This design was run with modified .lib files in place of the original ASAP7 PDK's. Gate delays, capacitances and power were changed (see the excerpt below), so these are not the results of the original ASAP7. The PDK's .lef, .gds and wire RC files are unchanged.

**config.mk**
```make
export PLATFORM = asap7
export DESIGN_NAME = hamming_encoder_tx
export DESIGN_NICKNAME = d
export VERILOG_FILES = /design/src/rtl/hamming_encoder_tx.sv
export SDC_FILE = /design/constraint.sdc
export NUM_CORES = 1
export LEC_CHECK = 0
export BC_NLDM_LIB_FILES = /design/modified/asap7sc7p5t_AO_RVT_FF_nldm_211120.lib /design/modified/asap7sc7p5t_INVBUF_RVT_FF_nldm_220122.lib /design/modified/asap7sc7p5t_OA_RVT_FF_nldm_211120.lib /design/modified/asap7sc7p5t_SIMPLE_RVT_FF_nldm_211120.lib /design/modified/asap7sc7p5t_SEQ_RVT_FF_nldm_220123.lib
export BUFFER_PORTS_ARGS = -buffer_cell BUFx4_ASAP7_75t_R
export CORE_UTILIZATION = 40
export CORNER = BC
export CTS_CLUSTER_DIAMETER = 30
export DETAILED_ROUTE_END_ITERATION = 10
export GPL_TIMING_DRIVEN = 1
export PLACE_DENSITY = 0.74
export SYNTH_ARGS = -nofsm -noshare
export SYNTH_HDL_FRONTEND = slang
export SYNTH_SLANG_ARGS = --single-unit
```
**constraint.sdc**
```tcl
# times in ps, capacitances in fF
create_clock -name clk -period 140 [get_ports clk]
set_input_delay 14 -clock clk [delete_from_list [all_inputs] [get_ports clk]]
set_output_delay 14 -clock clk [all_outputs]
set_load 1 [all_outputs]
```
**src/rtl/hamming_encoder_tx.sv**
```systemverilog
// hamming_encoder_tx: Hamming [7,4] encoder with a one-nibble holding register
// and an MSB-first serial transmitter with frame strobes.
// Optional feature macro: HAMMING_OVERALL_PARITY_EN appends an overall parity
// bit after c[0] (8-bit frames, SECDED at the receiver).
module hamming_encoder_tx #(
   parameter int unsigned BIT_CYCLES = 1
) (
   input  logic       clk,
   input  logic       rst,
   input  logic [3:0] data_in,
   input  logic       in_valid,
   output logic       in_ready,
   output logic       tx_bit,
   output logic       tx_valid,
   output logic       tx_first,
   output logic       tx_last,
   output logic [6:0] codeword,
   output logic       busy
);

`ifdef HAMMING_OVERALL_PARITY_EN
   localparam int unsigned FRAME_LEN = 8;
`else
   localparam int unsigned FRAME_LEN = 7;
`endif
   localparam int unsigned DATA_W = 4;
   localparam int unsigned CW_W   = 7;
   localparam int unsigned BIT_W  = 3;
   localparam int unsigned CYC_W  = (BIT_CYCLES > 1) ? $clog2(BIT_CYCLES) : 1;

   typedef enum logic {
      IDLE  = 1'b0,
      SHIFT = 1'b1
   } state_t;

   // Team bit layout: data in c[6:3], parity in c[2:0]
   function automatic logic [CW_W-1:0] encode(input logic [DATA_W-1:0] d);
      return {d[3], d[2], d[1], d[0],
              d[2] ^ d[1] ^ d[0],
              d[3] ^ d[1] ^ d[0],
              d[3] ^ d[2] ^ d[0]};
   endfunction

   // Serial frame image, MSB transmitted first
   function automatic logic [FRAME_LEN-1:0] frame_of(input logic [CW_W-1:0] cw);
`ifdef HAMMING_OVERALL_PARITY_EN
      return {cw, ^cw};
`else
      return cw;
`endif
   endfunction

   state_t               state_q,    state_d;
   logic [DATA_W-1:0]    hold_q,     hold_d;
   logic                 hold_full_q, hold_full_d;
   logic                 in_ready_q, in_ready_d;
   logic [FRAME_LEN-1:0] shreg_q,    shreg_d;
   logic [CYC_W-1:0]     cyc_cnt_q,  cyc_cnt_d;
   logic [BIT_W-1:0]     bit_cnt_q,  bit_cnt_d;
   logic [CW_W-1:0]      codeword_q, codeword_d;
   logic                 tx_bit_q,   tx_bit_d;
   logic                 tx_valid_q, tx_valid_d;
   logic                 tx_first_q, tx_first_d;
   logic                 tx_last_q,  tx_last_d;
   logic                 busy_q,     busy_d;

   // Next-state: handshake, frame sequencing and registered output values
   always_comb begin
      logic transfer;
      logic load;
      logic last_cyc;
      logic last_bit;

      state_d     = state_q;
      hold_d      = hold_q;
      hold_full_d = hold_full_q;
      shreg_d     = shreg_q;
      cyc_cnt_d   = cyc_cnt_q;
      bit_cnt_d   = bit_cnt_q;
      codeword_d  = codeword_q;
      load        = 1'b0;

      transfer = in_valid && in_ready_q;
      last_cyc = (cyc_cnt_q == CYC_W'(BIT_CYCLES - 1));
      last_bit = (bit_cnt_q == BIT_W'(FRAME_LEN - 1));

      case (state_q)
         IDLE: begin
            if (hold_full_q) load = 1'b1;
         end
         SHIFT: begin
            if (last_cyc) begin
               cyc_cnt_d = '0;
               if (last_bit) begin
                  if (hold_full_q) begin
                     load = 1'b1;
                  end else begin
                     state_d   = IDLE;
                     bit_cnt_d = '0;
                  end
               end else begin
                  shreg_d   = {shreg_q[FRAME_LEN-2:0], 1'b0};
                  bit_cnt_d = bit_cnt_q + BIT_W'(1);
               end
            end else begin
               cyc_cnt_d = cyc_cnt_q + CYC_W'(1);
            end
         end
         default: state_d = IDLE;
      endcase

      // Consuming the buffered nibble starts a new frame (also back-to-back)
      if (load) begin
         codeword_d  = encode(hold_q);
         shreg_d     = frame_of(encode(hold_q));
         hold_full_d = 1'b0;
         state_d     = SHIFT;
         cyc_cnt_d   = '0;
         bit_cnt_d   = '0;
      end

      // Transfer and load are exclusive: in_ready implies the buffer is empty
      if (transfer) begin
         hold_d      = data_in;
         hold_full_d = 1'b1;
      end

      in_ready_d = ~hold_full_d;
      tx_valid_d = (state_d == SHIFT);
      tx_bit_d   = tx_valid_d && shreg_d[FRAME_LEN-1];
      tx_first_d = tx_valid_d && (bit_cnt_d == '0);
      tx_last_d  = tx_valid_d && (bit_cnt_d == BIT_W'(FRAME_LEN - 1));
      busy_d     = tx_valid_d || hold_full_d;
   end

   // State and output registers; reset aborts any frame and empties the buffer
   always_ff @(posedge clk or posedge rst) begin
      if (rst) begin
         state_q     <= IDLE;
         hold_q      <= '0;
         hold_full_q <= 1'b0;
         in_ready_q  <= 1'b0;
         shreg_q     <= '0;
         cyc_cnt_q   <= '0;
         bit_cnt_q   <= '0;
         codeword_q  <= '0;
         tx_bit_q    <= 1'b0;
         tx_valid_q  <= 1'b0;
         tx_first_q  <= 1'b0;
         tx_last_q   <= 1'b0;
         busy_q      <= 1'b0;
      end else begin
         state_q     <= state_d;
         hold_q      <= hold_d;
         hold_full_q <= hold_full_d;
         in_ready_q  <= in_ready_d;
         shreg_q     <= shreg_d;
         cyc_cnt_q   <= cyc_cnt_d;
         bit_cnt_q   <= bit_cnt_d;
         codeword_q  <= codeword_d;
         tx_bit_q    <= tx_bit_d;
         tx_valid_q  <= tx_valid_d;
         tx_first_q  <= tx_first_d;
         tx_last_q   <= tx_last_d;
         busy_q      <= busy_d;
      end
   end

   assign in_ready = in_ready_q;
   assign tx_bit   = tx_bit_q;
   assign tx_valid = tx_valid_q;
   assign tx_first = tx_first_q;
   assign tx_last  = tx_last_q;
   assign codeword = codeword_q;
   assign busy     = busy_q;

endmodule
```
**asap7_excerpts/config.mk**
```make
# Excerpt of asap7/config.mk
# The design's config.mk overrides what is set with ?=.
export DONT_USE_CELLS          = *x1p*_ASAP7* *xp*_ASAP7*
export DONT_USE_CELLS          += SDF* ICG*
export PLACE_DENSITY ?= 0.60
export MIN_ROUTING_LAYER       ?= M2
export MIN_CLK_ROUTING_LAYER   ?= M4
export MAX_ROUTING_LAYER       ?= M7
```
**asap7_excerpts/tech.lef**
```lef
# Excerpt of asap7/lef/asap7_tech_1x_201209.lef
LAYER M2
  TYPE ROUTING ;
  DIRECTION HORIZONTAL ;
  WIDTH 0.018 ;
  PITCH 0.045 0.036 ;
END M2
LAYER M3
  TYPE ROUTING ;
  DIRECTION VERTICAL ;
  PITCH 0.036 ;
  WIDTH 0.018 ;
END M3
LAYER M4
  TYPE ROUTING ;
  DIRECTION HORIZONTAL ;
  PITCH 0.048 ;
  WIDTH 0.024 ;
END M4
LAYER M5
  TYPE ROUTING ;
  DIRECTION VERTICAL ;
  PITCH 0.048 ;
  WIDTH 0.024 ;
END M5
LAYER M6
  TYPE ROUTING ;
  DIRECTION HORIZONTAL ;
  PITCH 0.064 ;
  WIDTH 0.032 ;
END M6
LAYER M7
  TYPE ROUTING ;
  DIRECTION VERTICAL ;
  PITCH 0.064 ;
  WIDTH 0.032 ;
  TYPE ROUTING ;
  DIRECTION VERTICAL ;
END M7
# Excerpt of asap7/lef/asap7sc7p5t_28_R_1x_220121a.lef
SITE asap7sc7p5t
  CLASS CORE ;
  SIZE 0.054 BY 0.270 ;
END asap7sc7p5t
```
**asap7_excerpts/setRC.tcl**
```tcl
# Excerpt of asap7/setRC.tcl
# Resistance in kohm and capacitance in fF, per um of wire. Final timing uses extracted values instead.
set_layer_rc -layer M2 -resistance 4.62311E-02 -capacitance 1.84542E-01
set_layer_rc -layer M3 -resistance 3.63251E-02 -capacitance 1.53955E-01
set_layer_rc -layer M4 -resistance 2.03083E-02 -capacitance 1.89434E-01
set_layer_rc -layer M5 -resistance 1.93005E-02 -capacitance 1.71593E-01
set_layer_rc -layer M6 -resistance 1.18619E-02 -capacitance 1.76146E-01
set_layer_rc -layer M7 -resistance 1.25311E-02 -capacitance 1.47030E-01
set_wire_rc -signal -resistance 3.23151E-02 -capacitance 1.73323E-01
set_wire_rc -clock -resistance 5.13971E-02 -capacitance 1.44549E-01
```
**asap7_excerpts/modified/cells.lib**
```liberty
/* modified .lib: these are not the original PDK's values */
/* Excerpt of the modified library that the flow read. It holds, for a selection of cell families,
   the type with the most total area after synthesis of run 1. Some cells of the worst setup path
   after layout of run 1 are included. Some of that path's arcs have their delay table, with only
   the index points near the path's slews and loads. Where several tables fit an arc's edges, the
   slowest sets its delay; tables that set no delay on this path are left out. The other tables are
   samples, cut to their first index points. Units and nominal conditions, the same in each file,
   are given once. Everything else is left out. */
/* /design/modified/asap7sc7p5t_AO_RVT_FF_nldm_211120.lib (modified) */
library (asap7sc7p5t_AO_RVT_FF_nldm_211120) {
  delay_model : table_lookup;
  capacitive_load_unit (1,ff);
  leakage_power_unit : "1pW";
  time_unit : "1ps";
  voltage_unit : "1V";
  nom_voltage : 0.77;
  lu_table_template (delay_template_7x7_x1) {
    variable_1 : input_net_transition;
    variable_2 : total_output_net_capacitance;
  }
  cell (AO21x1_ASAP7_75t_R) {
    area : 0.08748;
    leakage_power () {
      value : 145.987;
    }
    pin (Y) {
      direction : output;
      function : "(A1 * A2) + (B)";
      max_capacitance : 46.08;
      timing () {
        related_pin : "A1";
        timing_sense : positive_unate;
        timing_type : combinational;
        cell_rise (delay_template_7x7_x1) {
          index_1 ("5, 10");
          index_2 ("0.72, 1.44, 2.88");
          values ( \
            "10.4597, 12.3893, 15.8454", \
            "11.2044, 13.1372, 16.5888" \
          );
        }
      }
    }
    pin (A1) {
      direction : input;
      capacitance : 0.694409;
    }
    pin (A2) {
      direction : input;
      capacitance : 0.710274;
    }
    pin (B) {
      direction : input;
      capacitance : 0.710599;
    }
  }
}
/* /design/modified/asap7sc7p5t_INVBUF_RVT_FF_nldm_220122.lib (modified) */
library (asap7sc7p5t_INVBUF_RVT_FF_nldm_211120) {
  lu_table_template (delay_template_7x7_x1) {
    variable_1 : input_net_transition;
    variable_2 : total_output_net_capacitance;
  }
  cell (BUFx2_ASAP7_75t_R) {
    area : 0.0729;
    leakage_power () {
      value : 137.426;
    }
    pin (Y) {
      direction : output;
      function : "A";
      max_capacitance : 92.16;
      timing () {
        related_pin : "A";
        timing_sense : positive_unate;
        timing_type : combinational;
        cell_rise (delay_template_7x7_x1) {
          index_1 ("5, 10, 20");
          index_2 ("1.44, 2.88");
          values ( \
            "13.988, 16.5089", \
            "15.6688, 18.1833", \
            "18.6474, 21.1462" \
          );
        }
      }
    }
    pin (A) {
      direction : input;
      capacitance : 0.432782;
    }
  }
  cell (INVx1_ASAP7_75t_R) {
    area : 0.04374;
    leakage_power () {
      value : 69.7987;
    }
    pin (Y) {
      direction : output;
      function : "!A";
      max_capacitance : 46.08;
      timing () {
        related_pin : "A";
        timing_sense : negative_unate;
        timing_type : combinational;
        cell_rise (delay_template_7x7_x1) {
          index_1 ("5, 10, 20");
          index_2 ("0.72, 1.44");
          values ( \
            "7.46469, 10.303", \
            "9.58895, 12.72", \
            "12.5952, 16.7542" \
          );
        }
      }
    }
    pin (A) {
      direction : input;
      capacitance : 0.546973;
    }
  }
}
/* /design/modified/asap7sc7p5t_OA_RVT_FF_nldm_211120.lib (modified) */
library (asap7sc7p5t_OA_RVT_FF_nldm_211120) {
  lu_table_template (delay_template_7x7_x1) {
    variable_1 : input_net_transition;
    variable_2 : total_output_net_capacitance;
  }
  power_lut_template (power_template_7x7_x1) {
    variable_1 : input_transition_time;
    variable_2 : total_output_net_capacitance;
  }
  cell (OA21x2_ASAP7_75t_R) {
    area : 0.10206;
    leakage_power () {
      value : 318.477;
    }
    pin (Y) {
      direction : output;
      function : "(A1 * B) + (A2 * B)";
      max_capacitance : 92.16;
      timing () {
        related_pin : "B";
        timing_sense : positive_unate;
        timing_type : combinational;
        when : "(A1 * !A2)";
        cell_rise (delay_template_7x7_x1) {
          index_1 ("5, 10");
          index_2 ("1.44, 2.88, 5.76");
          values ( \
            "13.3009, 15.3926, 18.9832", \
            "14.0537, 16.1442, 19.7349" \
          );
        }
      }
      internal_power () {
        related_pin : "B";
        when : "(!A1 * A2)";
        rise_power (power_template_7x7_x1) {
          index_1 ("5, 10");
          index_2 ("1.44, 2.88, 5.76");
          values ( \
            "0.216678, 0.226705, 0.237879", \
            "0.21079, 0.220152, 0.23192" \
          );
        }
      }
    }
    pin (A1) {
      direction : input;
      capacitance : 0.575072;
    }
    pin (A2) {
      direction : input;
      capacitance : 0.603096;
    }
    pin (B) {
      direction : input;
      capacitance : 0.591779;
    }
  }
}
/* /design/modified/asap7sc7p5t_SIMPLE_RVT_FF_nldm_211120.lib (modified) */
library (asap7sc7p5t_SIMPLE_RVT_FF_nldm_250407) {
  lu_table_template (delay_template_7x7) {
    variable_1 : input_net_transition;
    variable_2 : total_output_net_capacitance;
  }
  power_lut_template (power_template_7x7) {
    variable_1 : input_transition_time;
    variable_2 : total_output_net_capacitance;
  }
  cell (AND2x2_ASAP7_75t_R) {
    area : 0.08748;
    cell_leakage_power : 140.74;
    leakage_power () {
      value : 140.74;
    }
    pin (Y) {
      direction : output;
      function : "(A * B)";
      max_capacitance : 92.16;
      timing () {
        related_pin : "A";
        timing_sense : positive_unate;
        timing_type : combinational;
        cell_rise (delay_template_7x7) {
          index_1 ("5, 10, 20");
          index_2 ("1.44, 2.88, 5.76");
          values ( \
            "15.3928, 18.0285, 22.5751", \
            "16.4202, 19.0534, 23.594", \
            "18.2538, 20.901, 25.455" \
          );
        }
      }
    }
    pin (A) {
      direction : input;
      capacitance : 0.429801;
    }
    pin (B) {
      direction : input;
      capacitance : 0.438528;
    }
  }
  cell (NAND2x1_ASAP7_75t_R) {
    area : 0.08748;
    cell_leakage_power : 132.171;
    leakage_power () {
      value : 132.171;
    }
    pin (Y) {
      direction : output;
      function : "(!A) + (!B)";
      max_capacitance : 46.08;
      timing () {
        related_pin : "A";
        timing_sense : negative_unate;
        timing_type : combinational;
        cell_rise (delay_template_7x7) {
          index_1 ("5, 10");
          index_2 ("0.72, 1.44, 2.88");
          values ( \
            "11.3998, 14.3431, 20.0645", \
            "13.8092, 16.7701, 22.5304" \
          );
        }
      }
      internal_power () {
        related_pin : "B";
        rise_power (power_template_7x7) {
          index_1 ("5, 10, 20");
          index_2 ("0.72, 1.44, 2.88");
          values ( \
            "0.129496, 0.141581, 0.152639", \
            "0.118108, 0.128593, 0.140789", \
            "0.114082, 0.120355, 0.12877" \
          );
        }
      }
    }
    pin (A) {
      direction : input;
      capacitance : 1.00345;
    }
    pin (B) {
      direction : input;
      capacitance : 1.00491;
    }
  }
  cell (NOR2x1_ASAP7_75t_R) {
    area : 0.08748;
    cell_leakage_power : 80.7363;
    leakage_power () {
      value : 80.7363;
    }
    pin (Y) {
      direction : output;
      function : "(!A * !B)";
      max_capacitance : 46.08;
      timing () {
        related_pin : "A";
        timing_sense : negative_unate;
        timing_type : combinational;
        cell_rise (delay_template_7x7) {
          index_1 ("5, 10, 20");
          index_2 ("0.72, 1.44");
          values ( \
            "6.0407, 7.72253", \
            "7.12574, 8.86125", \
            "8.52362, 10.5928" \
          );
        }
      }
    }
    pin (A) {
      direction : input;
      capacitance : 0.980496;
    }
    pin (B) {
      direction : input;
      capacitance : 0.993771;
    }
  }
  cell (OR3x1_ASAP7_75t_R) {
    area : 0.08748;
    cell_leakage_power : 157.991;
    leakage_power () {
      value : 157.991;
    }
    pin (Y) {
      direction : output;
      function : "(A) + (B) + (C)";
      max_capacitance : 46.08;
      timing () {
        related_pin : "A";
        timing_sense : positive_unate;
        timing_type : combinational;
        cell_rise (delay_template_7x7) {
          index_1 ("10, 20, 40");
          index_2 ("0.72, 1.44");
          values ( \
            "13.215, 15.6315", \
            "15.4438, 17.8951", \
            "18.1996, 20.6865" \
          );
        }
      }
    }
    pin (A) {
      direction : input;
      capacitance : 0.503345;
    }
    pin (B) {
      direction : input;
      capacitance : 0.472154;
    }
    pin (C) {
      direction : input;
      capacitance : 0.497626;
    }
  }
  cell (TIEHIx1_ASAP7_75t_R) {
    area : 0.04374;
    cell_leakage_power : 1.41835;
    leakage_power () {
      value : 1.41835;
    }
    pin (H) {
      direction : output;
      function : "1";
    }
  }
  cell (XNOR2x1_ASAP7_75t_R) {
    area : 0.17496;
    cell_leakage_power : 234.471;
    leakage_power () {
      value : 234.471;
    }
    pin (Y) {
      direction : output;
      function : "(A * B) + (!A * !B)";
      max_capacitance : 46.08;
    }
    pin (A) {
      direction : input;
      capacitance : 1.86615;
    }
    pin (B) {
      direction : input;
      capacitance : 1.88616;
    }
  }
  cell (XNOR2x2_ASAP7_75t_R) {
    area : 0.16038;
    pin (Y) {
      direction : output;
      function : "(A * B) + (!A * !B)";
      max_capacitance : 92.16;
      timing () {
        related_pin : "A";
        timing_sense : non_unate;
        timing_type : combinational;
        cell_rise (delay_template_7x7) {
          index_1 ("10, 20");
          index_2 ("1.44, 2.88");
          values ( \
            "23.642, 26.0966", \
            "25.8259, 28.2774" \
          );
        }
      }
    }
    pin (A) {
      direction : input;
      capacitance : 1.20129;
    }
    pin (B) {
      direction : input;
      capacitance : 1.12592;
    }
  }
  cell (XOR2x2_ASAP7_75t_R) {
    area : 0.16038;
    pin (Y) {
      direction : output;
      function : "(A * !B) + (!A * B)";
      max_capacitance : 92.16;
      timing () {
        related_pin : "B";
        timing_sense : non_unate;
        timing_type : combinational;
        cell_rise (delay_template_7x7) {
          index_1 ("10, 20, 40, 80");
          index_2 ("1.44, 2.88, 5.76");
          values ( \
            "27.4235, 30.2592, 35.0859", \
            "30.6205, 33.4538, 38.2829", \
            "35.4036, 38.2242, 43.0471", \
            "42.3761, 45.2005, 50.0325" \
          );
        }
      }
    }
    pin (A) {
      direction : input;
      capacitance : 1.10537;
    }
    pin (B) {
      direction : input;
      capacitance : 1.20073;
    }
  }
}
/* /design/modified/asap7sc7p5t_SEQ_RVT_FF_nldm_220123.lib (modified) */
library (asap7sc7p5t_SEQ_RVT_FF_nldm_220123) {
  lu_table_template (delay_template_7x7) {
    variable_1 : input_net_transition;
    variable_2 : total_output_net_capacitance;
  }
  power_lut_template (passive_power_template_7x1) {
    variable_1 : input_transition_time;
  }
  cell (DFFASRHQNx1_ASAP7_75t_R) {
    area : 0.37908;
    leakage_power () {
      value : 493.838;
    }
    pin (QN) {
      direction : output;
      function : "IQN";
      max_capacitance : 46.08;
      timing () {
        related_pin : "CLK";
        timing_sense : non_unate;
        timing_type : rising_edge;
        cell_fall (delay_template_7x7) {
          index_1 ("20, 40, 80");
          index_2 ("0.72, 1.44, 2.88");
          values ( \
            "42.0825, 46.1171, 52.6321", \
            "46.3571, 50.3883, 56.8938", \
            "52.0355, 56.0618, 62.571" \
          );
        }
      }
    }
    pin (CLK) {
      direction : input;
      capacitance : 0.457868;
      internal_power () {
        when : "(!D * !RESETN * !SETN * !QN)";
        rise_power (passive_power_template_7x1) {
          index_1 ("5, 10");
          values ( \
            "0.20739, 0.204389" \
          );
        }
      }
    }
    pin (D) {
      direction : input;
      capacitance : 0.56732;
    }
    pin (RESETN) {
      direction : input;
      capacitance : 0.730647;
    }
    pin (SETN) {
      direction : input;
      capacitance : 1.05966;
    }
    ff (IQN,IQNN) {
      clear : "!SETN";
      clocked_on : "CLK";
      next_state : "!D";
      preset : "!RESETN";
    }
  }
}
```
# results with the modified .lib
After elaboration in Yosys (flattened, before gate mapping)
Cells that the tools add are included.
Storage, ports and cells
  flip-flop bits (word level): 29
  latch bits: 0
  bits in writable memories: 0
  memory bits (read-only): 0
  input bits: 7
  output and inout port bits: 13
  logic and storage cells: 57
  memories: 0
Cells by class
  add/sub/neg operators: 2
  multipliers: 0
  div/mod/pow operators: 0
  order comparisons: 0
  equal/unequal tests: 4
  shift operators: 0
  multiplexer cells: 22
  bitwise logic cells: 8
  reductions and logical operators: 8
Operator list (number)
  two-way mux 7 bit: 4
  two-way mux 3 bit: 5
  two-way mux 1 bit: 12
  == test 3 bit (second input constant): 2
  bitwise XOR 1 bit: 6
  logical AND 1 bit: 4
  inequality test 2 x 1 -> 1 bit (second input constant): 2
  adder 3 x 1 -> 3 bit (second input constant): 1
  logical NOT 3 bit: 1
  AND reduction 3 bit: 1
  NOT 1 bit: 2
  one-hot mux 1 bit (2 select lines): 1
  nonzero test 2 bit: 1
  adder 1 bit (second input constant): 1
  logical OR 1 bit: 1

Longest topological paths before layout
Gate-level depths: netlist of run 1.
  word-level depth: 7
  mapped depth: 5
  gate-level depth less buffers: 4

Worst setup path after synthesis of run 1
No wires, ideal clock.
  path kind: register to register
  start point: register hold_q[0]
  end point: register codeword_q[0], in the netlist codeword[0]
  setup time: 5.1 ps
  arrival: 148.4 ps
  required time: 134.9 ps
  setup slack: -13.4 ps
  stages on the path, launching flop included: 6
  buffers on the path: 1
  period minus slack after synthesis: 153.4 ps
  path through: DFFASRHQNx1 > BUFx6f > XOR2x2 > XNOR2x2 > OR3x1 > OA21x2
On the way
  cells in the longest elaborated chain, start to end: 1
Ends and longest elaborated chain
  start: declaration: RTL line 54  | logic [DATA_W-1:0] hold_q, hold_d;
  start signal: assignment: RTL line 154  | hold_q <= hold_d;
  bitwise XOR 1 bit: RTL line 41  | d[3] ^ d[2] ^ d[0]};
  end signal: assignment: RTL line 160  | codeword_q <= codeword_d;
  end: declaration: RTL line 60  | logic [CW_W-1:0] codeword_q, codeword_d;
Every way passes these cells.
A chain may end at the register's enable or synchronous reset.

Worst setup path in the final report of run 1
Ends and elaborated chain as after synthesis.

Use of the excerpt's cells after synthesis of run 1
Instances and area
  DFFASRHQNx1: number 27, area of all instances 10.235 um2
  OA21x2: number 13, area of all instances 1.327 um2
  NAND2x1: number 13, area of all instances 1.137 um2
  INVx1: number 22, area of all instances 0.962 um2
  AO21x1: number 9, area of all instances 0.787 um2
  BUFx2: number 6, area of all instances 0.437 um2
  NOR2x1: number 5, area of all instances 0.437 um2
  OR3x1: number 5, area of all instances 0.437 um2
  AND2x2: number 4, area of all instances 0.350 um2
  XNOR2x1: number 2, area of all instances 0.350 um2
  XOR2x2: number 2, area of all instances 0.321 um2
  XNOR2x2: number 1, area of all instances 0.160 um2
  TIEHIx1: number 1, area of all instances 0.044 um2
  types not in the excerpt (8): number 20, area of all instances 2.216 um2
  all cells: number 130, area of all instances 19.202 um2

Cell delays on the worst setup path of the routed design of run 1
With extracted wires. A load is pins plus wire; the timer also models wire resistance, so a delay can differ from the table's value at that load.
Launch
  path kind: register to register
  clock arrival at the launching flip-flop: 38.7 ps
Arc by arc
  DFFASRHQNx1: timing arc CLK -> QN, edges rise -> fall, input wire delay 0.0 ps, input transition 32.2 ps, load 1.85 fF, cell delay 50.5 ps, arrival at the output 89.3 ps
  XOR2x2: timing arc B -> Y, edges fall -> rise, input wire delay 0.1 ps, input transition 22.4 ps, load 3.41 fF, cell delay 34.8 ps, arrival at the output 124.2 ps
  XNOR2x2: timing arc A -> Y, edges rise -> rise, input wire delay 0.3 ps, input transition 16.3 ps, load 1.58 fF, cell delay 25.2 ps, arrival at the output 149.7 ps
  OR3x1: timing arc A -> Y, edges rise -> rise, input wire delay 0.1 ps, input transition 10.1 ps, load 0.67 fF, cell delay 13.0 ps, arrival at the output 162.8 ps
  OA21x2: timing arc B -> Y, edges rise -> rise, input wire delay 0.0 ps, input transition 8.1 ps, load 0.65 fF, cell delay 12.6 ps, arrival at the output 175.5 ps
At the end point
  arrival: 175.5 ps
  required time: 169.6 ps
  setup slack: -5.9 ps

# results with the modified .lib
==> results.json, run 1 <==
{
  "netlist_instances": 130,
  "hold_path.class": "in -> reg",
  "critPathRequiredTime_ps": 170,
  "synth-simple-area-share_pct": 13.2,
  "fin_cells": 253,
  "setup_viol": 11,
  "grt_max_degree": 28,
  "first_pass_iters": 3,
  "ys_seq_area_share_pct": 53.3,
  "hpwl_um": 236,
  "synth.avg_cell_area_sq_um": 0.148,
  "failed_checks": "negative setup slack",
  "slowest_stage": "DFFASRHQNx1",
  "io_pins": 20,
  "crit_type": "reg -> reg",
  "port-buffer-count": 19,
  "worst_pin_slew_ps": 63.1,
  "synth_warnings": 1,
  "slew_violations": 0,
  "synth_xor_xnor_area_share_pct": 4.33,
  "fin_crit_sh_pct": 104,
  "fin_crit_ps": 146,
  "design_area_sq_um": 26.6,
  "multiInputGateArea_sq_um": 7.25,
  "worstPathArrival_ps": 176,
  "area_growth_pct": 38.3,
  "rr_endpoint": "codeword[0]",
  "rsz0062_at_grt": "yes",
  "synth_comb_area_leader": "compound AO/OA/AOI/OAI gates",
  "startpoint_type": "register",
  "cp-startpoint": "hold_q[0]",
  "n_fill_cell": 227,
  "rr_startpoint": "hold_q[0]",
  "regArea_sq_um": 10.2,
  "drtAntennaViolNets": 0,
  "crit_end": "codeword[0]",
  "regToRegSetupSlack_ps": -6,
  "peakVddDrop_uv": 8340,
  "routed_wl_um": 336,
  "leakagePower_nw": 29.2,
  "dr_total_vias": 1341,
  "grt_pass1_vias": 1210,
  "place_area_sq_um": 24.5,
  "max_freq_mhz": 6850,
  "h-tree-depth": 1,
  "cts_buffers": 3,
  "worst_setup_path_end_kind": "register",
  "overflow": 0,
  "cellPowerDensity_mw_per_mm2": 45600,
  "place_inst": 234,
  "drc_errors": 0,
  "status": "complete, but fails checks",
  "die_area_sq_um": 79.7,
  "synth-compound-area-share_pct": 18.9,
  "gp_congestion": 0.487,
  "fp.dieH_um": 8.93,
  "core.rowCount": 25,
  "cts_num_sinks": 27,
  "max_stage_delay_ps": 51,
  "worstPathCellList": "XOR2x2 > XNOR2x2 > OR3x1 > OA21x2",
  "grt_pass1_wl_um": 546,
  "design.final.nets": 211,
  "place_ws_ps": -5.09,
  "clock_latency_ps": 39,
  "start_util_pct": 41.5,
  "fin_util_pct": 57.4,
  "finalHoldViolCount": 0,
  "maxCapViolCount": 0,
  "cts_tree": "built",
  "via_per_inst": 5.30,
  "coreArea_sq_um": 46.3,
  "reg2regPathDepth": 4,
  "final.setup.worst_slack_ps": -5.92,
  "synth_fa_ha_area_share_pct": 0,
  "synth-seq-cells": 27,
  "slew_headroom_pct": 80.3,
  "ys_types": 21,
  "synth_area_sq_um": 19.2,
  "drt-wirelength-per-cell_um": 1.33,
  "diodes": 0,
  "worstPathMaxFanout": 2,
  "drt_iter0_markers": 54,
  "drive_above_1_share_pct": 42.9,
  "clockRootBuffer": "BUFx2",
  "clockBufferDepth": 2,
  "clk_pin_slew_ps": 33,
  "grt_use_total_pct": 5.44,
  "die_w_um": 8.93,
  "fin_worst_skew_ps": 3.66
}
timing repair:
action                     CTS  global route
hold buffers                 5             1
pin swaps                    3             8
hold endpoints to repair     4             1
resized for setup            4             9
setup buffers                5             4
cloned                       1             0
setup endpoints to repair   10            23
critical path: cells and delay by family, from the launching register on:
kind	cells	cell delay, ps
xor+xnor	2	60
simple gates	1	13
compound gates	1	13
flops	1	51
kinds of logic after synthesis:
logic type,Yosys count
and+or+nand+nor,29
xor gates and xnor gates,5
AOI/OAI and AO/OA,35
buffers and inverters,33
DFF,27
other,1
power by group:
group          total [mW]  switching (mW)  internal (mW)  leakage (nW)
Sequential          0.345          0.0673          0.277          8.18
Clock               0.108          0.0785         0.0291         0.326
Combinational       0.758           0.370          0.388          20.7
Total                1.21           0.515          0.695          29.2
metal layers:
layer / routed length, um / vias up / track usage, %
M5: 7 / 0 / 1.48
M2: 123 / 744 / 11.1
M3: 184 / 59 / 12.1
M6: 0 / 0 / 0
M1: - / 524 / -
M7: 0 / - / 0
M4: 21 / 14 / 1.57
through the flow:
stage | hold slack, ps | setup TNS, ps | power (mW)
5_1_grt | 0.659 | -78.2 | 1.26
3_5_place_dp | 33.9 | -8.39 | 1.05
3_3_place_gp | 33.9 | -2.04 | 1.03
2_1_floorplan | 15.8 | -61.1 | 0.892
4_1_cts | 1.96 | -27.3 | 1.19
6_report | 1.77 | -32.0 | 1.21
worst min path at each step:
| stage | from | endpoint | slack (ps) | cells after the start |
|---|---|---|---|---|
| floorplan | data_in[2] | hold_q[2] | 16 | 1 |
| global placement | data_in[0] | hold_q[0] | 34 | 2 |
| detailed placement | data_in[0] | hold_q[0] | 34 | 2 |
| CTS | data_in[0] | hold_q[0] | 2 | 3 |
| global route | data_in[1] | hold_q[1] | 0.7 | 3 |
| finish | data_in[1] | hold_q[1] | 2 | 3 |
sequential cells by signal, summed over array words and instances (netlist names):
register / cells
bit_cnt_q: 3
busy: 1
codeword: 7
hold_full_q: 1
hold_q: 4
in_ready: 1
shreg_q: 6
tx_bit: 1
tx_first: 1
tx_last: 1
tx_valid: 1
area by class of cell:
cell class / count / area share [%]
multi-input cells: 70 / 27.3
clock buffers: 4 / 1.21
flip-flops and latches: 27 / 38.6
repair buffers: 51 / 18.8
well taps: 50 / 5.49
tie cells: 27 / 4.45
inverters: 24 / 4.23
synthesized netlist by cell type (all sizes together):
| cell type | instances | share of area (%) |
|---|---|---|
| AOI21 | 4 | 2.4 |
| XOR2 | 2 | 1.7 |
| BUF | 9 | 4.4 |
| OAI21 | 2 | 1.2 |
| OR3 | 5 | 2.3 |
| AO21 | 9 | 4.1 |
| NOR2 | 5 | 2.3 |
| TIEHI | 1 | 0.23 |
| OA21 | 13 | 6.9 |
| OA211 | 6 | 3.6 |
| DFFASRHQN | 27 | 53 |
| AO32 | 1 | 0.61 |
| AND2 | 4 | 1.8 |
| XNOR2 | 3 | 2.7 |
| AND3 | 2 | 0.91 |
| INV | 24 | 5.6 |
| NAND2 | 13 | 5.9 |
layout by cell type, fill, tap and decap left out, types with 5 or more instances in the layout:
master        n
BUFx3        22
AO21x1        8
OA21x2       13
NOR2x1        5
BUFx4        18
NAND2x1      13
OR3x1         5
DFFASRHQNx1  27
INVx2         5
OA211x2       6
BUFx2         8
AOI21x1       5
BUFx6f        5
INVx1        19
TIEHIx1      27
Power figures use the tool's default switching activity.
==> inputs of run 2 (changes only) <==
CORE_MARGIN = 0.5   (was not set)
GPL_TIMING_DRIVEN = 0   (was 1)
# results with the modified .lib
==> run 2 against run 1 <==
Against the previous run: the run still ends with negative setup slack unresolved; sequential share of layout area grew 0.58 points; power shrank 1.3%; first-iteration DRC count shrank 56%; routed wire length shrank 6.5%; hold slack gained 2.5 ps; clock power is essentially flat; sequential power shrank 3%; critical path depth is the same; cell area shrank 1.5%; final cell count shrank 1.6%; maximum frequency is essentially flat.
==> results.json, run 2 (synthesis results as in run 1) <==
{
  "crit_family": "XOR/XNOR gates",
  "dr_total_vias": 1301,
  "fin_crit_ps": 146,
  "peakVddDrop_uv": 7600,
  "port-buffer-count": 19,
  "leakagePower_nw": 28.4,
  "final.setup.worst_slack_ps": -6.06,
  "start_util_pct": 41.5,
  "rr_endpoint": "codeword[0]",
  "hold_path.class": "in -> reg",
  "holdWs_ps": 4.31,
  "design.final.nets": 207,
  "area_growth_pct": 36.2,
  "cts_tree": "built",
  "grt_pass1_wl_um": 507,
  "h-tree-depth": 1,
  "core.rowCount": 25,
  "drtAntennaViolNets": 0,
  "coreArea_sq_um": 46.3,
  "cts_buffers": 3,
  "slew_violations": 0,
  "path_buf_inv": 0,
  "wl_m2_um": 112,
  "holdPathEnd": "in_ready",
  "overflow": 0,
  "reg2regPathDepth": 4,
  "critPathRequiredTime_ps": 169,
  "clk_pin_slew_ps": 33,
  "place_inst": 225,
  "grt_max_degree": 28,
  "min_delay_path_depth": 4,
  "fin_cells": 249,
  "fin_worst_skew_ps": 3.80,
  "regToRegSetupSlack_ps": -6,
  "rr_startpoint": "hold_q[0]",
  "worstPathCellList": "XOR2x2 > XNOR2x2 > OR3x1 > OA21x2",
  "rsz0062_at_grt": "yes",
  "dr_wl_m4_um": 20,
  "cts_num_sinks": 27,
  "drive_above_1_share_pct": 41.7,
  "via_per_inst": 5.22,
  "place_area_sq_um": 23.8,
  "worst_setup_path_end_kind": "register",
  "finalHoldViolCount": 0,
  "grt_use_total_pct": 6.63,
  "routed_wl_um": 314,
  "maxCapViolCount": 0,
  "final_cell_mix": "DFFASRHQNx1 (27), TIEHIx1 (27), INVx1 (20)",
  "clockBufferDepth": 2,
  "fin_crit_sh_pct": 104,
  "max_stage_delay_ps": 51,
  "failed_checks": "negative setup slack",
  "slowest_stage": "DFFASRHQNx1",
  "worst_pin_slew_ps": 220,
  "startpoint_type": "register",
  "diodes": 0,
  "crit_type": "reg -> reg",
  "cellPowerDensity_mw_per_mm2": 45600,
  "drc_errors": 0,
  "fin_util_pct": 56.5,
  "slew_headroom_pct": 31.3,
  "fin_tns_setup_ps": -14.3,
  "clock_latency_ps": 39,
  "fp.dieH_um": 7.93,
  "max_freq_mhz": 6850,
  "largest_reg_flops": 7,
  "first_pass_iters": 2,
  "clockRootBuffer": "BUFx2",
  "wl_m3_um": 170,
  "setup_viol": 5,
  "grt_pass1_vias": 1184,
  "status": "complete, but fails checks",
  "drt-wirelength-per-cell_um": 1.26,
  "die_area_sq_um": 62.9,
  "hpwl_um": 213,
  "design_area_sq_um": 26.2,
  "holdCritStartpoint": "in_valid",
  "die_w_um": 7.93,
  "io_pins": 20,
  "worstPathMaxFanout": 2,
  "worstPathArrival_ps": 176,
  "gp_congestion": 0.479,
  "drt_iter0_markers": 24
}
## run 2: cell types whose count changed in the layout (fill, tap and decap cells not counted), sizes merged
cell / previous run / this run
BUF: 55 / 52
AOI21: 5 / 4
## run 2: how the worst max path moves through the flow
stage                 startpoint      endpoint  depth (start not counted)
finish                 hold_q[0]   codeword[0]                          4
global route           hold_q[0]   codeword[0]                          4
CTS                    hold_q[3]   codeword[0]                          5
detailed placement  bit_cnt_q[2]  bit_cnt_q[0]                          5
global placement    bit_cnt_q[2]  bit_cnt_q[0]                          5
floorplan              hold_q[0]   codeword[0]                          5
## run 2: what timing repair did
action | CTS | global route
hold buffers | 5 | 3
cloned | 0 | 1
endpoints found under the setup margin | 21 | 15
setup buffers | 7 | 7
pin swaps | 7 | 3
resized for setup | 17 | 7
hold endpoints to repair | 4 | 3
## run 2: tightest hold or removal path: cells and delay by family
| kind | cells | cell delay (ps) |
|---|---|---|
| simple gates | 1 | 15 |
| compound gates | 1 | 8 |
| buf+inv | 2 | 23 |
## run 2: where the power goes
part           total, mW  switching (mW)  internal [mW]
clock network      0.108          0.0784         0.0291
registers          0.333          0.0555          0.278
logic              0.753           0.373          0.380
total               1.19           0.507          0.687
## run 2: layout make-up
cell class,instances,area (sq um)
buffer,6,0.787
clock buffer,4,0.321
fill,243,20.1
inverter,24,1.15
multi-input combinational,69,7.12
sequential,27,10.2
tap,50,1.46
tie,27,1.18
timing repair buffer,42,3.91
## run 2: stage by stage
step	power [mW]	setup WS, ps
finish	1.19	-6.06
floorplan	0.892	-11.4
global route	1.24	-8.57
global placement	1.00	-18.0
detailed placement	1.01	-20.0
CTS	1.18	-12.2
## run 2: per-layer routing
layer	up-vias	part of all wire (%)	global-route usage, %
M7	-	0	0
M6	0	0	0
M5	0	3.2	2.55
M4	15	6.4	1.81
M3	53	54	13.8
M2	719	36	14.1
M1	514	-	-
==> inputs of run 3 (changes only) <==
HOLD_SLACK_MARGIN = 10.0   (was not set)
clock period = 130 ps   (was 140 ps; I/O delays follow)
# results with the modified .lib
==> run 3 against run 2 <==
Against the previous run: the run still ends with negative setup slack unresolved; register-to-register slack got worse by 14 ps; core utilization is 5.1 points higher; combinational power grew 24%; worst setup slack got worse by 14 ps; critical path depth unchanged; cell area up 9.0%; routed wire length is 11% higher; clock skew up 0.59 ps; power increased by 19%; non-clock buffer count is 16 higher; sequential cell count is the same; clock power rose by 6%; largest cell class unchanged.
==> results.json, run 3 (synthesis results as in run 1) <==
{
  "status": "complete, but fails checks",
  "failed_checks": "negative setup slack",
  "highest_layer": "M5",
  "coreArea_sq_um": 46.3,
  "clk_pin_slew_ps": 33,
  "n_fill_cell": 226,
  "holdPathEnd": "hold_full_q",
  "grt_pass1_vias": 1345,
  "rr_endpoint": "codeword[0]",
  "p_int_uw": 823,
  "drive_above_1_share_pct": 50.5,
  "final_cell_mix": "DFFASRHQNx1 (27), TIEHIx1 (27), BUFx3 (26)",
  "grt_pass1_wl_um": 552,
  "slowest_stage": "DFFASRHQNx1",
  "drt-wirelength-per-cell_um": 1.30,
  "cts_num_sinks": 27,
  "slew_headroom_pct": 30.7,
  "finalHoldViolCount": 0,
  "drt_iter0_markers": 24,
  "rr_startpoint": "hold_q[3]",
  "fin_crit_sh_pct": 115,
  "leakagePower_nw": 32.2,
  "grt_max_degree": 28,
  "setup_viol": 23,
  "worstPathMaxFanout": 2,
  "hold_path.class": "in -> reg",
  "gp_congestion": 0.479,
  "start_util_pct": 41.5,
  "hpwl_um": 220,
  "sw_frac_of_total_pct": 42.1,
  "fin_cells": 266,
  "sequentialPowerShare_pct": 26.0,
  "wl_m3_um": 195,
  "crit_type": "reg -> reg",
  "cts_buffers": 3,
  "clockBufferDepth": 2,
  "routed_wl_um": 347,
  "place_inst": 225,
  "h-tree-depth": 1,
  "die_w_um": 7.93,
  "grt_use_total_pct": 7.22,
  "core.rowCount": 25,
  "power_switching_uw": 597,
  "holdCritStartpoint": "in_valid",
  "die_area_sq_um": 62.9,
  "fp.dieH_um": 7.93,
  "io_pins": 20,
  "place_ws_ps": -31.5,
  "worstPathArrival_ps": 176,
  "fin_util_pct": 61.6,
  "max_freq_mhz": 6680,
  "via_per_inst": 5.24,
  "diodes": 0,
  "design.final.nets": 224,
  "fin_worst_skew_ps": 4.39,
  "cts_tree": "built",
  "peakVddDrop_uv": 8270,
  "combPwrFrac_pct": 65.9,
  "worst_setup_path_end_kind": "register",
  "cellPowerDensity_mw_per_mm2": 49800,
  "min_delay_path_depth": 4,
  "clock_latency_ps": 40,
  "crit_family": "XOR/XNOR gates",
  "maxCapViolCount": 0,
  "rsz0062_at_grt": "yes",
  "port-buffer-count": 19,
  "first_pass_iters": 3,
  "startpoint_type": "register",
  "reg2regPathDepth": 4,
  "dr_total_vias": 1393,
  "max_stage_delay_ps": 52,
  "path_buf_inv": 0,
  "p_clk_share_pct": 8.1,
  "critPathRequiredTime_ps": 157,
  "regToRegSetupSlack_ps": -20,
  "drc_errors": 0,
  "final.setup.worst_slack_ps": -19.6,
  "fin_crit_ps": 150,
  "area_growth_pct": 48.4,
  "worstPathCellList": "XOR2x2 > XNOR2x2 > OR3x1 > OA21x2",
  "largest_reg_flops": 7,
  "wl_m2_um": 124,
  "worst_pin_slew_ps": 222,
  "clockRootBuffer": "BUFx2",
  "overflow": 0,
  "dr_wl_m4_um": 17,
  "drtAntennaViolNets": 0,
  "slew_violations": 0
}
[run 3: cell types whose count changed in the layout (fill, tap and decap cells not counted), moves of 2 or more]
cell     before  now
BUFx3        15   26
INVx1        20   14
BUFx6f        6   11
BUFx4        18    9
NAND2x2       1    3
INVx2         3    8
BUFx4f        1    9
[run 3: worst max path at each step]
stage,from,to,slack (ps),cells past startpoint
2_1_floorplan,hold_q[0],codeword[0],-21,5
3_5_place_dp,bit_cnt_q[2],bit_cnt_q[0],-32,5
6_report,hold_q[3],codeword[0],-20,4
4_1_cts,hold_q[3],codeword[0],-24,5
3_3_place_gp,bit_cnt_q[2],bit_cnt_q[0],-28,5
5_1_grt,hold_q[3],codeword[0],-22,4
[run 3: metrics by stage]
| stage | cell area (sq um) | hold WS (ps) | TNS, ps | power, mW |
|---|---|---|---|---|
| 2_1_floorplan | 20.6 | 14.8 | -187 | 0.970 |
| 6_report | 28.5 | 12.7 | -264 | 1.42 |
| 5_1_grt | 28.5 | 11.7 | -320 | 1.47 |
| 3_5_place_dp | 24.0 | 33.0 | -324 | 1.10 |
| 4_1_cts | 27.5 | 11.0 | -267 | 1.36 |
| 3_3_place_gp | 24.0 | 32.9 | -284 | 1.09 |
[run 3: timing repair]
action	CTS	global route
resized for setup	39	11
endpoints found under the hold margin	6	0
setup endpoints to repair	32	33
pin swaps	10	9
gates cloned	2	0
hold buffers	9	0
setup buffers	17	12
[run 3: worst min-delay path, stage by stage]
cell and delay, ps:
BUFx2 11, BUFx4 21, NAND2x2 16, OAI21x1 8
[run 3: layer usage]
metal / vias to the layer above / global-route usage, %
M1: 549 / -
M2: 773 / 14.7
M3: 54 / 16.2
M4: 17 / 1.46
M5: 0 / 2.41
M6: 0 / 0
M7: - / 0
[run 3: power groups by stage]
stage                     Combinational (mW)  Clock [mW]  Sequential, mW
after floorplan                        0.609           0           0.361
after global placement                 0.719           0           0.367
after detailed placement               0.732           0           0.371
after CTS                              0.877       0.118           0.364
after global routing                   0.973       0.124           0.376
final                                  0.935       0.115           0.370
[run 3: final cells by class]
cell class / instances / area, sq um / share of cell area (%)
sequential: 27 / 10.2 / 35.9
multi-input combinational: 70 / 7.39 / 25.9
timing repair buffer: 58 / 5.73 / 20.1
tap: 50 / 1.46 / 5.12
inverter: 24 / 1.25 / 4.40
tie: 27 / 1.18 / 4.14
buffer: 6 / 0.933 / 3.27
clock buffer: 4 / 0.321 / 1.13
